===== src/rtl/alu_uart_interface_pkg.sv =====
// Shared types and constants for the serial ALU operand loader.
package alu_uart_interface_pkg;

  typedef enum logic [2:0] {
    ST_IDLE    = 3'd0,
    ST_WAIT_B  = 3'd1,
    ST_WAIT_OP = 3'd2,
    ST_EXEC    = 3'd3,
    ST_WAIT_TX = 3'd4
  } state_t;

  localparam logic [5:0] OP_ADD = 6'b100000;
  localparam logic [5:0] OP_SUB = 6'b100010;
  localparam logic [5:0] OP_AND = 6'b100100;
  localparam logic [5:0] OP_OR  = 6'b100101;
  localparam logic [5:0] OP_XOR = 6'b100110;
  localparam logic [5:0] OP_NOR = 6'b100111;
  localparam logic [5:0] OP_SRA = 6'b000011;
  localparam logic [5:0] OP_SRL = 6'b000010;

  function automatic logic is_loading(input state_t s);
    return (s == ST_WAIT_B) || (s == ST_WAIT_OP);
  endfunction

endpackage


===== src/rtl/alu_uart_interface_timeout_counter.sv =====
// Inter-byte gap timer: counts enabled idle cycles, flags the terminal count.
module alu_uart_interface_timeout_counter #(
  parameter int TIMEOUT = 100000
) (
  input  logic clock,
  input  logic reset,
  input  logic enable,
  input  logic clear,
  output logic expired
);

  localparam int W = $clog2(TIMEOUT);
  localparam logic [W-1:0] TERM = W'(TIMEOUT - 1);

  logic [W-1:0] count;

  // expired is combinational so the caller can let a same-cycle byte win
  assign expired = enable && (count == TERM);

  always_ff @(posedge clock) begin
    if (reset || clear) begin
      count <= '0;
    end else if (enable && (count != TERM)) begin
      count <= count + 1'b1;
    end
  end

endmodule


===== src/rtl/alu_uart_interface.sv =====
// Loads ALU operands A, B, OP from received UART bytes and sends the result back.
// state      | meaning
// ST_IDLE    | waiting for operand A byte
// ST_WAIT_B  | A loaded, waiting for operand B (gap timer running)
// ST_WAIT_OP | B loaded, waiting for opcode byte (gap timer running)
// ST_EXEC    | ALU settling for ALU_LAT cycles
// ST_WAIT_TX | result handed to transmitter, waiting for tx_done
module alu_uart_interface
  import alu_uart_interface_pkg::*;
#(
  parameter int N_BITS  = 8,
  parameter int N_OP    = 6,
  parameter int ALU_LAT = 1,
  parameter int TIMEOUT = 100000
) (
  input  logic              clock,
  input  logic              reset,
  input  logic [N_BITS-1:0] i_rx_data,
  input  logic              i_rx_done,
  input  logic              i_tx_done,
  input  logic [N_BITS-1:0] i_alu_res,
  output logic [N_BITS-1:0] o_alu_A,
  output logic [N_BITS-1:0] o_alu_B,
  output logic [N_OP-1:0]   o_alu_OP,
  output logic [N_BITS-1:0] o_tx_data,
  output logic              o_tx_start,
  output logic              o_busy,
  output logic              o_timeout,
  output logic              o_overrun
);

  localparam int LAT_W = $clog2(ALU_LAT + 1);

  state_t            state, state_d;
  logic [LAT_W-1:0]  lat_cnt, lat_cnt_d;
  logic [N_BITS-1:0] alu_a_d, alu_b_d, tx_data_d;
  logic [N_OP-1:0]   alu_op_d;
  logic              tx_start_d, busy_d, timeout_d, overrun_d;
  logic              gap_en, gap_clr, gap_expired;

  assign gap_en  = is_loading(state);
  assign gap_clr = !gap_en || i_rx_done;

  alu_uart_interface_timeout_counter #(.TIMEOUT(TIMEOUT)) u_gap (
    .clock   (clock),
    .reset   (reset),
    .enable  (gap_en),
    .clear   (gap_clr),
    .expired (gap_expired)
  );

  always_comb begin
    state_d    = state;
    lat_cnt_d  = lat_cnt;
    alu_a_d    = o_alu_A;
    alu_b_d    = o_alu_B;
    alu_op_d   = o_alu_OP;
    tx_data_d  = o_tx_data;
    tx_start_d = 1'b0;
    timeout_d  = 1'b0;
    overrun_d  = 1'b0;
    case (state)
      ST_IDLE: begin
        if (i_rx_done) begin
          alu_a_d = i_rx_data;
          state_d = ST_WAIT_B;
        end
      end
      ST_WAIT_B: begin
        if (i_rx_done) begin
          alu_b_d = i_rx_data;
          state_d = ST_WAIT_OP;
        end else if (gap_expired) begin
          state_d   = ST_IDLE;
          timeout_d = 1'b1;
        end
      end
      ST_WAIT_OP: begin
        if (i_rx_done) begin
          alu_op_d  = i_rx_data[N_OP-1:0];
          lat_cnt_d = LAT_W'(ALU_LAT - 1);
          state_d   = ST_EXEC;
        end else if (gap_expired) begin
          state_d   = ST_IDLE;
          timeout_d = 1'b1;
        end
      end
      ST_EXEC: begin
        overrun_d = i_rx_done;
        if (lat_cnt == '0) begin
          tx_data_d  = i_alu_res;
          tx_start_d = 1'b1;
          state_d    = ST_WAIT_TX;
        end else begin
          lat_cnt_d = lat_cnt - 1'b1;
        end
      end
      ST_WAIT_TX: begin
        overrun_d = i_rx_done;
        // a tx_done coincident with our own start belongs to an earlier byte
        if (i_tx_done && !o_tx_start) state_d = ST_IDLE;
      end
      default: state_d = ST_IDLE;
    endcase
    busy_d = (state_d != ST_IDLE);
  end

  always_ff @(posedge clock) begin
    if (reset) begin
      state      <= ST_IDLE;
      lat_cnt    <= '0;
      o_alu_A    <= '0;
      o_alu_B    <= '0;
      o_alu_OP   <= '0;
      o_tx_data  <= '0;
      o_tx_start <= 1'b0;
      o_busy     <= 1'b0;
      o_timeout  <= 1'b0;
      o_overrun  <= 1'b0;
    end else begin
      state      <= state_d;
      lat_cnt    <= lat_cnt_d;
      o_alu_A    <= alu_a_d;
      o_alu_B    <= alu_b_d;
      o_alu_OP   <= alu_op_d;
      o_tx_data  <= tx_data_d;
      o_tx_start <= tx_start_d;
      o_busy     <= busy_d;
      o_timeout  <= timeout_d;
      o_overrun  <= overrun_d;
    end
  end

endmodule

===== config.mk =====
export PLATFORM = asap7
export DESIGN_NAME = alu_uart_interface
export DESIGN_NICKNAME = d
export VERILOG_FILES = /design/src/rtl/alu_uart_interface_pkg.sv /design/src/rtl/alu_uart_interface_timeout_counter.sv /design/src/rtl/alu_uart_interface.sv
export SDC_FILE = /design/constraint.sdc
export NUM_CORES = 1
export LEC_CHECK = 0
export ABC_CLOCK_PERIOD_IN_PS = 990
export BUFFER_PORTS_ARGS = -buffer_cell BUFx4_ASAP7_75t_R
export CORE_ASPECT_RATIO = 1.25
export CORE_MARGIN = 1.2
export CORE_UTILIZATION = 60
export CORNER = TC
export DETAILED_ROUTE_END_ITERATION = 10
export PLACE_DENSITY = 0.91
export SLEW_MARGIN = 20
export SYNTH_ARGS = -nofsm -noshare
export SYNTH_HDL_FRONTEND = slang
export SYNTH_HIERARCHICAL = 1
export SYNTH_MINIMUM_KEEP_SIZE = 0
export SYNTH_SLANG_ARGS = --single-unit

===== constraint.sdc =====
# times in ps, capacitances in fF
create_clock -name clock -period 990 [get_ports clock]
set_input_delay 148.5 -clock clock [delete_from_list [all_inputs] [get_ports clock]]
set_output_delay 148.5 -clock clock [all_outputs]
set_load 2 [all_outputs]

==> results.json, run 1 <==
{
  "peakVddDrop_v": 0.000823,
  "globalRouteOverflowTotal": 0,
  "yosysUniqueCellTypes": 28,
  "seqPwrFrac_pct": 58.5,
  "drc": 0,
  "setup_viol": 0,
  "rsz0062_at_grt": "false",
  "cts.htree.levels": 2,
  "slowest_stage": "DFFHQNx1",
  "synth_xor_area_share_pct": 2.73,
  "postSynthAreaPerCell_um2": 0.130,
  "clk_path_buf_depth": 2,
  "io_pins": 54,
  "cts.clk_slew.worst_paths_ps": 46,
  "crit_type": "reg -> reg",
  "synthAdderAreaFrac_pct": 0,
  "start_util_pct": 62.0,
  "fin_crit_sh_pct": 39.3,
  "hold_viol_final": 0,
  "stdcell_area_um2": 41.9,
  "clk_latency_ps": 58,
  "cp_num_buf_inv": 1,
  "globalplace.congestion": 0.549,
  "internal_power_uw": 88.4,
  "crit_arrival_ps": 435,
  "switchingPower_uw": 28.8,
  "ys_ff_latch": 54,
  "viasPerCell": 6.64,
  "root_buffer": "BUFx2",
  "cp_max_fo": 16,
  "layout.nets": 338,
  "post_cts_resized": 0,
  "p_comb_share_pct": 14.6,
  "grt_pass1_vias": 2476,
  "end_kind": "flop",
  "max_cap_viol_count": 0,
  "numCtsBuffers": 5,
  "yosys_warnings": 33,
  "routed_wl_um": 647,
  "rows": 31,
  "hold_class": "reg -> reg",
  "drtPass1Iterations": 3,
  "layout_commonest_cell": "DFFHQNx1",
  "drtAntennaViolNets": 0,
  "worst_slew_pin_slew_ps": 189,
  "cts_setup_buffers": 0,
  "syn_inst": 272,
  "synth_compound_area_share_pct": 18.3,
  "grt_start_max_net_pins": 37,
  "core_um2": 56.9,
  "p_sw_share_pct": 24.6,
  "grt_use_total_pct": 8.02,
  "diodes": 0,
  "drtIter0Drc": 62,
  "io_buffers": 53,
  "die_h_um": 11.0,
  "status": "complete, no violations",
  "drive_gt1_share_pct": 39.5,
  "slew_viol_final": 0,
  "vias": 2531,
  "power_frac_clock_pct": 26.9,
  "crit_family": "simple AND/OR/NAND/NOR gates",
  "grt_pass1_wl_um": 1100,
  "cpPeakStageDelay_ps": 105,
  "synth-simple-area-share_pct": 23.9,
  "fin_crit_ps": 389,
  "area_growth_pct": 18.6,
  "hold_buffers": 0,
  "clock-sinks": 54,
  "die_area_um2": 102,
  "synth_area_um2": 35.3,
  "worstPathRequired_ps": 1035,
  "dpl_cell_area_um2": 41.1,
  "finClkSkew_ps": 7.01,
  "relSlewSlack_pct": 40.9,
  "timing.fmax_ghz": 2.57,
  "synth_comb_area_leader": "simple AND/OR/NAND/NOR gates",
  "cp-start-kind": "flop",
  "p_leak_uw": 0.0405,
  "wl_per_cell_um": 1.70,
  "power.density_mw_per_mm2": 2800,
  "setup_tns_ps": 0,
  "ys_seq_area_share_pct": 44.6,
  "syn_nets": 292,
  "hpwlAfterDp_um": 497,
  "layout_common_cells": "DFFHQNx1, BUFx4, INVx1",
  "worstPathCellList": "XOR2x2 > AND2x2 > INVx1 > OR4x1 > OR5x1 > XOR2x2 > AND2x2",
  "die_w_um": 9.26,
  "tritoncts": "built"
}
metrics by stage:
step	hold slack [ps]	total power [uW]	instances	util, %	setup WS [ps]
global route	72.8	120	381	73.5	594
floorplan	63.5	82.9	272	-	645
global placement	68.2	88.5	373	72.2	617
finish	66.5	117	381	73.5	601
detailed placement	68.2	88.7	373	72.2	611
CTS	66.9	117	381	73.5	605
cells in the mapped netlist:
master | number | area [um^2]
AND2x2 | 10 | 0.875
BUFx2 | 6 | 0.437
AOI21x1 | 2 | 0.233
AO221x1 | 1 | 0.146
BUFx4f | 1 | 0.117
XNOR2x2 | 3 | 0.481
NAND2x1 | 7 | 0.612
INVx1 | 51 | 2.23
OA211x2 | 35 | 4.08
NAND2x2 | 2 | 0.292
BUFx3 | 3 | 0.262
INVx2 | 1 | 0.0583
AND3x1 | 15 | 1.31
OR5x1 | 2 | 0.233
OR2x2 | 3 | 0.262
NOR2x1 | 6 | 0.525
OR3x1 | 17 | 1.49
OR4x1 | 21 | 2.14
OAI21x1 | 1 | 0.117
OR4x2 | 3 | 0.350
AOI211x1 | 3 | 0.525
XOR2x2 | 3 | 0.481
AND4x2 | 2 | 0.233
OA21x2 | 3 | 0.306
DFFHQNx1 | 54 | 15.7
BUFx6f | 4 | 0.583
AO21x1 | 12 | 1.05
AND4x1 | 1 | 0.102
worst paths after layout:
path,start,endpoint,slack [ps],depth (start not counted)
worst max-delay path,state[0],u_gap/count[15],601,7
worst min-delay path,u_gap/count[4],u_gap/count[4],66,2
worst max register to register,state[0],u_gap/count[15],601,7
worst min register to register,u_gap/count[4],u_gap/count[4],66,2
tightest hold or removal path, delay by kind of cell, from the launching register on:
family | cells | cell delay, ps
AO/OA/AOI/OAI | 2 | 30
flip-flops | 1 | 58
power groups by stage:
stage,logic (uW),registers [uW],clock network [uW]
after CTS,17.2,68.5,31.5
after global placement,17.0,71.5,0
final,17.2,68.5,31.5
after global routing,18.0,68.7,33.2
after detailed placement,17.1,71.5,0
after floorplan,12.1,70.9,0
sequential cells by signal, summed over array words and instances, names as in the netlist:
| signal | cells |
|---|---|
| o_busy | 1 |
| u_gap/count | 17 |
| o_tx_data | 8 |
| o_timeout | 1 |
| o_alu_OP | 6 |
| o_overrun | 1 |
| o_alu_B | 8 |
| o_alu_A | 8 |
| state | 3 |
| o_tx_start | 1 |
area by class of cell:
class | count | area (um^2)
Tap cell | 62 | 1.81
Clock buffer | 8 | 0.758
Multi-Input combinational cell | 152 | 15.8
Sequential cell | 54 | 15.7
Fill cell | 300 | 15.1
Inverter | 52 | 2.29
Timing Repair Buffer | 53 | 5.41
kinds of logic (layout without fill, tap and decap cells):
logic type,count (synthesis),in the layout
and+or+nand+nor,89,89
buffers and inverters,66,113
AOI/OAI and AO/OA,57,57
DFF,54,54
xor gates and xnor gates,6,6
layer usage:
metal	part of all wire, %	track usage (%)	up-vias	routed length (um)
M3	54	18.1	141	350
M6	0	0	0	0
M1	-	-	1030	-
M7	0	0	-	0
M2	34	15.1	1318	218
M4	7.6	3.08	42	49
M5	4.5	2.41	0	29
(Power assumes the default switching activity.)
==> run 2, diff against run 1 <==
ABC_CLOCK_PERIOD_IN_PS = 390   (was 990)
CORE_UTILIZATION = 55   (was 60)
PLACE_DENSITY = 0.85   (was 0.91)
clock period = 390 ps   (was 990 ps; I/O delays follow)
==> results.json, run 2 (same netlist as run 1, synthesis figures left out) <==
{
  "drtIter0Drc": 95,
  "tritoncts": "built",
  "hold_ws_ps": 29.2,
  "post_cts_resized": 0,
  "worstPathCellList": "XOR2x2 > AND2x2 > INVx1 > OR4x1 > OR5x1 > XOR2x2 > AND2x2",
  "drc": 0,
  "vias": 2537,
  "io_buffers": 53,
  "cts.clk_slew.worst_paths_ps": 47,
  "grt_pass1_vias": 2451,
  "n_fill_cell": 304,
  "start_util_pct": 57.7,
  "regMostFlops": "u_gap/count",
  "slew_viol_final": 0,
  "cts.htree.levels": 2,
  "core_um2": 61.1,
  "drive_gt1_share_pct": 40.2,
  "hpwlAfterDp_um": 490,
  "diodes": 0,
  "worst_slew_pin_slew_ps": 101,
  "layout_commonest_cell": "DFFHQNx1",
  "postLayoutCoreUtil_pct": 69.1,
  "hold_class": "in -> reg",
  "layout_common_cells": "DFFHQNx1, BUFx4, INVx1",
  "layout.nets": 342,
  "globalRouteOverflowTotal": 0,
  "clk_path_buf_depth": 2,
  "rsz0062_at_grt": "false",
  "min_path_cells": 3,
  "wl_per_cell_um": 1.65,
  "grt_use_total_pct": 7.39,
  "max_cap_viol_count": 0,
  "numCtsBuffers": 5,
  "fin_crit_ps": 330,
  "min_to": "state[2]",
  "grt_pass1_wl_um": 1060,
  "die_h_um": 11.4,
  "rows": 32,
  "hold_buffers": 0,
  "wl_m4_um": 46,
  "m2Wirelength_um": 221,
  "hp-start": "i_tx_done",
  "routed_wl_um": 640,
  "end_kind": "flop",
  "largest_reg_flops": 17,
  "area_growth_pct": 19.7,
  "crit_type": "reg -> reg",
  "cts_setup_buffers": 0,
  "crit_arrival_ps": 377,
  "p_leak_uw": 0.0410,
  "viasPerCell": 6.56,
  "ff2ff_setup_slack_ps": 60,
  "cp-start-kind": "flop",
  "clk_latency_ps": 58,
  "root_buffer": "BUFx2",
  "globalplace.congestion": 0.560,
  "die_w_um": 9.56,
  "clock-sinks": 54,
  "cp_max_fo": 7,
  "io_pins": 54,
  "die_area_um2": 109,
  "hold_viol_final": 0,
  "grt_start_max_net_pins": 28,
  "drtAntennaViolNets": 0,
  "setup_tns_ps": 0,
  "cpPeakStageDelay_ps": 65,
  "reg2reg_from": "state[1]",
  "power.density_mw_per_mm2": 6990,
  "worstPathRequired_ps": 437,
  "relSlewSlack_pct": 68.5,
  "fin_cells": 387,
  "m3_length_um": 329,
  "status": "complete, no violations",
  "finClkSkew_ps": 6.38,
  "dp_cells": 379,
  "timing.fmax_ghz": 3.03,
  "setup_viol": 0,
  "power_uw": 295,
  "r2r_end": "u_gap/count[15]",
  "drtPass1Iterations": 3,
  "fin_crit_sh_pct": 84.5,
  "reg2reg_depth": 7,
  "peakVddDrop_v": 0.00163,
  "slowest_stage": "DFFHQNx1"
}
-- run 2: worst max path at each step --
| stage | slack, ps | cells after the start | start | to |
|---|---|---|---|---|
| 6_report | 60 | 7 | state[1] | u_gap/count[15] |
| 5_1_grt | 52 | 7 | state[1] | u_gap/count[15] |
| 4_1_cts | 60 | 7 | state[1] | u_gap/count[15] |
| 3_5_place_dp | 63 | 7 | state[1] | u_gap/count[15] |
| 3_3_place_gp | 70 | 7 | state[1] | u_gap/count[15] |
| 2_1_floorplan | 45 | 8 | state[2] | u_gap/count[15] |
-- run 2: layer usage --
| metal | vias up | GRT usage, % | share of wire (%) |
|---|---|---|---|
| M7 | - | 0 | 0 |
| M6 | 0 | 0 | 0 |
| M5 | 0 | 3.10 | 6.7 |
| M4 | 43 | 2.79 | 7.2 |
| M3 | 119 | 15.9 | 51 |
| M2 | 1337 | 14.0 | 35 |
| M1 | 1038 | - | - |
-- run 2: where the power goes --
group,switching (uW),internal [uW],leakage (uW)
Clock,49.8,27.1,0.000750
Combinational,22.3,23.5,0.0283
Sequential,1.80,170,0.0119
-- run 2: layout make-up --
cell class	count	area [um^2]	share of cell area, %
sequential	54	15.7	37.3
tap	64	1.87	4.42
multi-input combinational	152	15.8	37.5
clock buffer	8	0.714	1.69
timing repair buffer	57	5.76	13.6
inverter	52	2.29	5.42
-- run 2: critical path, delay by kind of cell, from the launching register on --
kind / cells / cell delay [ps]
AND/OR/NAND/NOR: 4 / 154
XOR/XNOR: 2 / 74
flip-flops: 1 / 65
buffers and inverters: 1 / 25
-- run 2: stage by stage --
step,cell area (um^2),worst slack [ps]
finish,42.2,60.3
floorplan,35.3,44.5
detailed placement,41.5,63.1
CTS,42.2,60.0
global route,42.2,52.2
global placement,41.5,69.6
==> run 3, diff against run 2 <==
ABC_CLOCK_PERIOD_IN_PS = 340   (was 390)
clock period = 340 ps   (was 390 ps; I/O delays follow)
==> results.json, run 3 (same netlist as run 1, synthesis figures left out) <==
{
  "layout.nets": 344,
  "drc": 0,
  "globalplace.congestion": 0.561,
  "stdcell_area_um2": 42.5,
  "hold_class": "in -> reg",
  "m2Wirelength_um": 215,
  "cts_setup_buffers": 0,
  "post_cts_resized": 0,
  "largest_reg_flops": 17,
  "max_cap_viol_count": 0,
  "numCtsBuffers": 5,
  "p_leak_uw": 0.0416,
  "core_um2": 61.1,
  "finClkSkew_ps": 5.52,
  "wl_per_cell_um": 1.63,
  "setup_ws_ps": 21.8,
  "cts.htree.levels": 2,
  "m3_length_um": 332,
  "relSlewSlack_pct": 68.2,
  "status": "complete, no violations",
  "vias": 2539,
  "die_w_um": 9.56,
  "end_kind": "flop",
  "tritoncts": "built",
  "cp_num_buf_inv": 1,
  "start_util_pct": 57.7,
  "cpPeakStageDelay_ps": 64,
  "hold_buffers": 0,
  "grt_pass1_vias": 2533,
  "dp_slack_ps": 25.5,
  "slowest_stage": "DFFHQNx1",
  "worst_slew_pin_slew_ps": 102,
  "rows": 32,
  "clk_path_buf_depth": 2,
  "drtAntennaViolNets": 0,
  "crit_arrival_ps": 366,
  "worstPathRequired_ps": 387,
  "multiInputGateArea_um2": 15.8,
  "n_fill_cell": 307,
  "dpl_cell_area_um2": 41.7,
  "cp-start-kind": "flop",
  "hpwlAfterDp_um": 495,
  "clock-sinks": 54,
  "grt_use_total_pct": 7.42,
  "clk_latency_ps": 58,
  "setup_tns_ps": 0,
  "worstPathCellList": "XOR2x2 > AND2x2 > INVx2 > OR4x1 > OR5x1 > XOR2x2 > AND2x2",
  "regMostFlops": "u_gap/count",
  "io_pins": 54,
  "die_h_um": 11.4,
  "regArea_um2": 15.7,
  "die_area_um2": 109,
  "crit_family": "simple AND/OR/NAND/NOR gates",
  "layout_commonest_cell": "DFFHQNx1",
  "grt_pass1_wl_um": 1050,
  "peakVddDrop_v": 0.00250,
  "io_buffers": 53,
  "viasPerCell": 6.53,
  "diodes": 0,
  "power.density_mw_per_mm2": 8050,
  "cts.clk_slew.worst_paths_ps": 45,
  "slew_viol_final": 0,
  "timing.fmax_ghz": 3.14,
  "rsz0062_at_grt": "false",
  "crit_type": "reg -> reg",
  "routed_wl_um": 636,
  "cp_max_fo": 7,
  "drtIter0Drc": 60,
  "drive_gt1_share_pct": 40.9,
  "root_buffer": "BUFx2",
  "globalRouteOverflowTotal": 0,
  "setup_viol": 0,
  "fin_crit_sh_pct": 93.6,
  "fin_crit_ps": 318,
  "area_growth_pct": 20.3,
  "wl_m4_um": 48,
  "layout_common_cells": "DFFHQNx1, BUFx4, INVx1",
  "drtPass1Iterations": 3,
  "grt_start_max_net_pins": 26,
  "hold_viol_final": 0
}
run 3: changes by cell type in the layout (fill, tap and decap cells not counted), sizes merged:
| cell | delta |
|---|---|
| BUF | +2 |
run 3: metrics by stage:
| step | hold WS, ps | total power, uW | std cells | utilization (%) |
|---|---|---|---|---|
| after floorplan | 63.5 | 242 | 272 | - |
| after global placement | 66.6 | 259 | 381 | 68.2 |
| after detailed placement | 67.1 | 259 | 381 | 68.2 |
| after CTS | 20.9 | 343 | 389 | 69.5 |
| after global routing | 19.9 | 349 | 389 | 69.5 |
| final | 22.7 | 342 | 389 | 69.5 |
run 3: routing by layer:
| layer | track usage, % | part of all wire (%) | vias up |
|---|---|---|---|
| M4 | 2.83 | 7.5 | 46 |
| M5 | 3.29 | 6.3 | 0 |
| M2 | 13.5 | 34 | 1310 |
| M7 | 0 | 0 | - |
| M1 | - | - | 1042 |
| M3 | 16.3 | 52 | 141 |
| M6 | 0 | 0 | 0 |
run 3: worst paths after layout:
path                  start         endpoint  slack (ps)  cells past startpoint
max                state[1]  u_gap/count[15]          22                      7
min               i_tx_done         state[2]          23                      3
max reg2reg        state[1]  u_gap/count[15]          22                      7
min reg2reg  u_gap/count[4]   u_gap/count[4]          65                      2
run 3: area by class of cell:
cell class                      count  area share [%]
Clock buffer                        8            1.79
Timing Repair Buffer               59            14.0
Sequential cell                    54            37.1
Tap cell                           64            4.40
Inverter                           52            5.43
Multi-Input combinational cell    152            37.3
run 3: where the power goes:
part           total [uW]  internal [uW]  switching [uW]
clock network        91.5           35.6            56.0
logic                52.7           27.1            25.5
registers             197            195            2.02
run 3: tightest hold or removal path: cells and delay by family:
family / cells / cell delay, ps
AO/OA/AOI/OAI: 2 / 30
buffers and inverters: 1 / 20
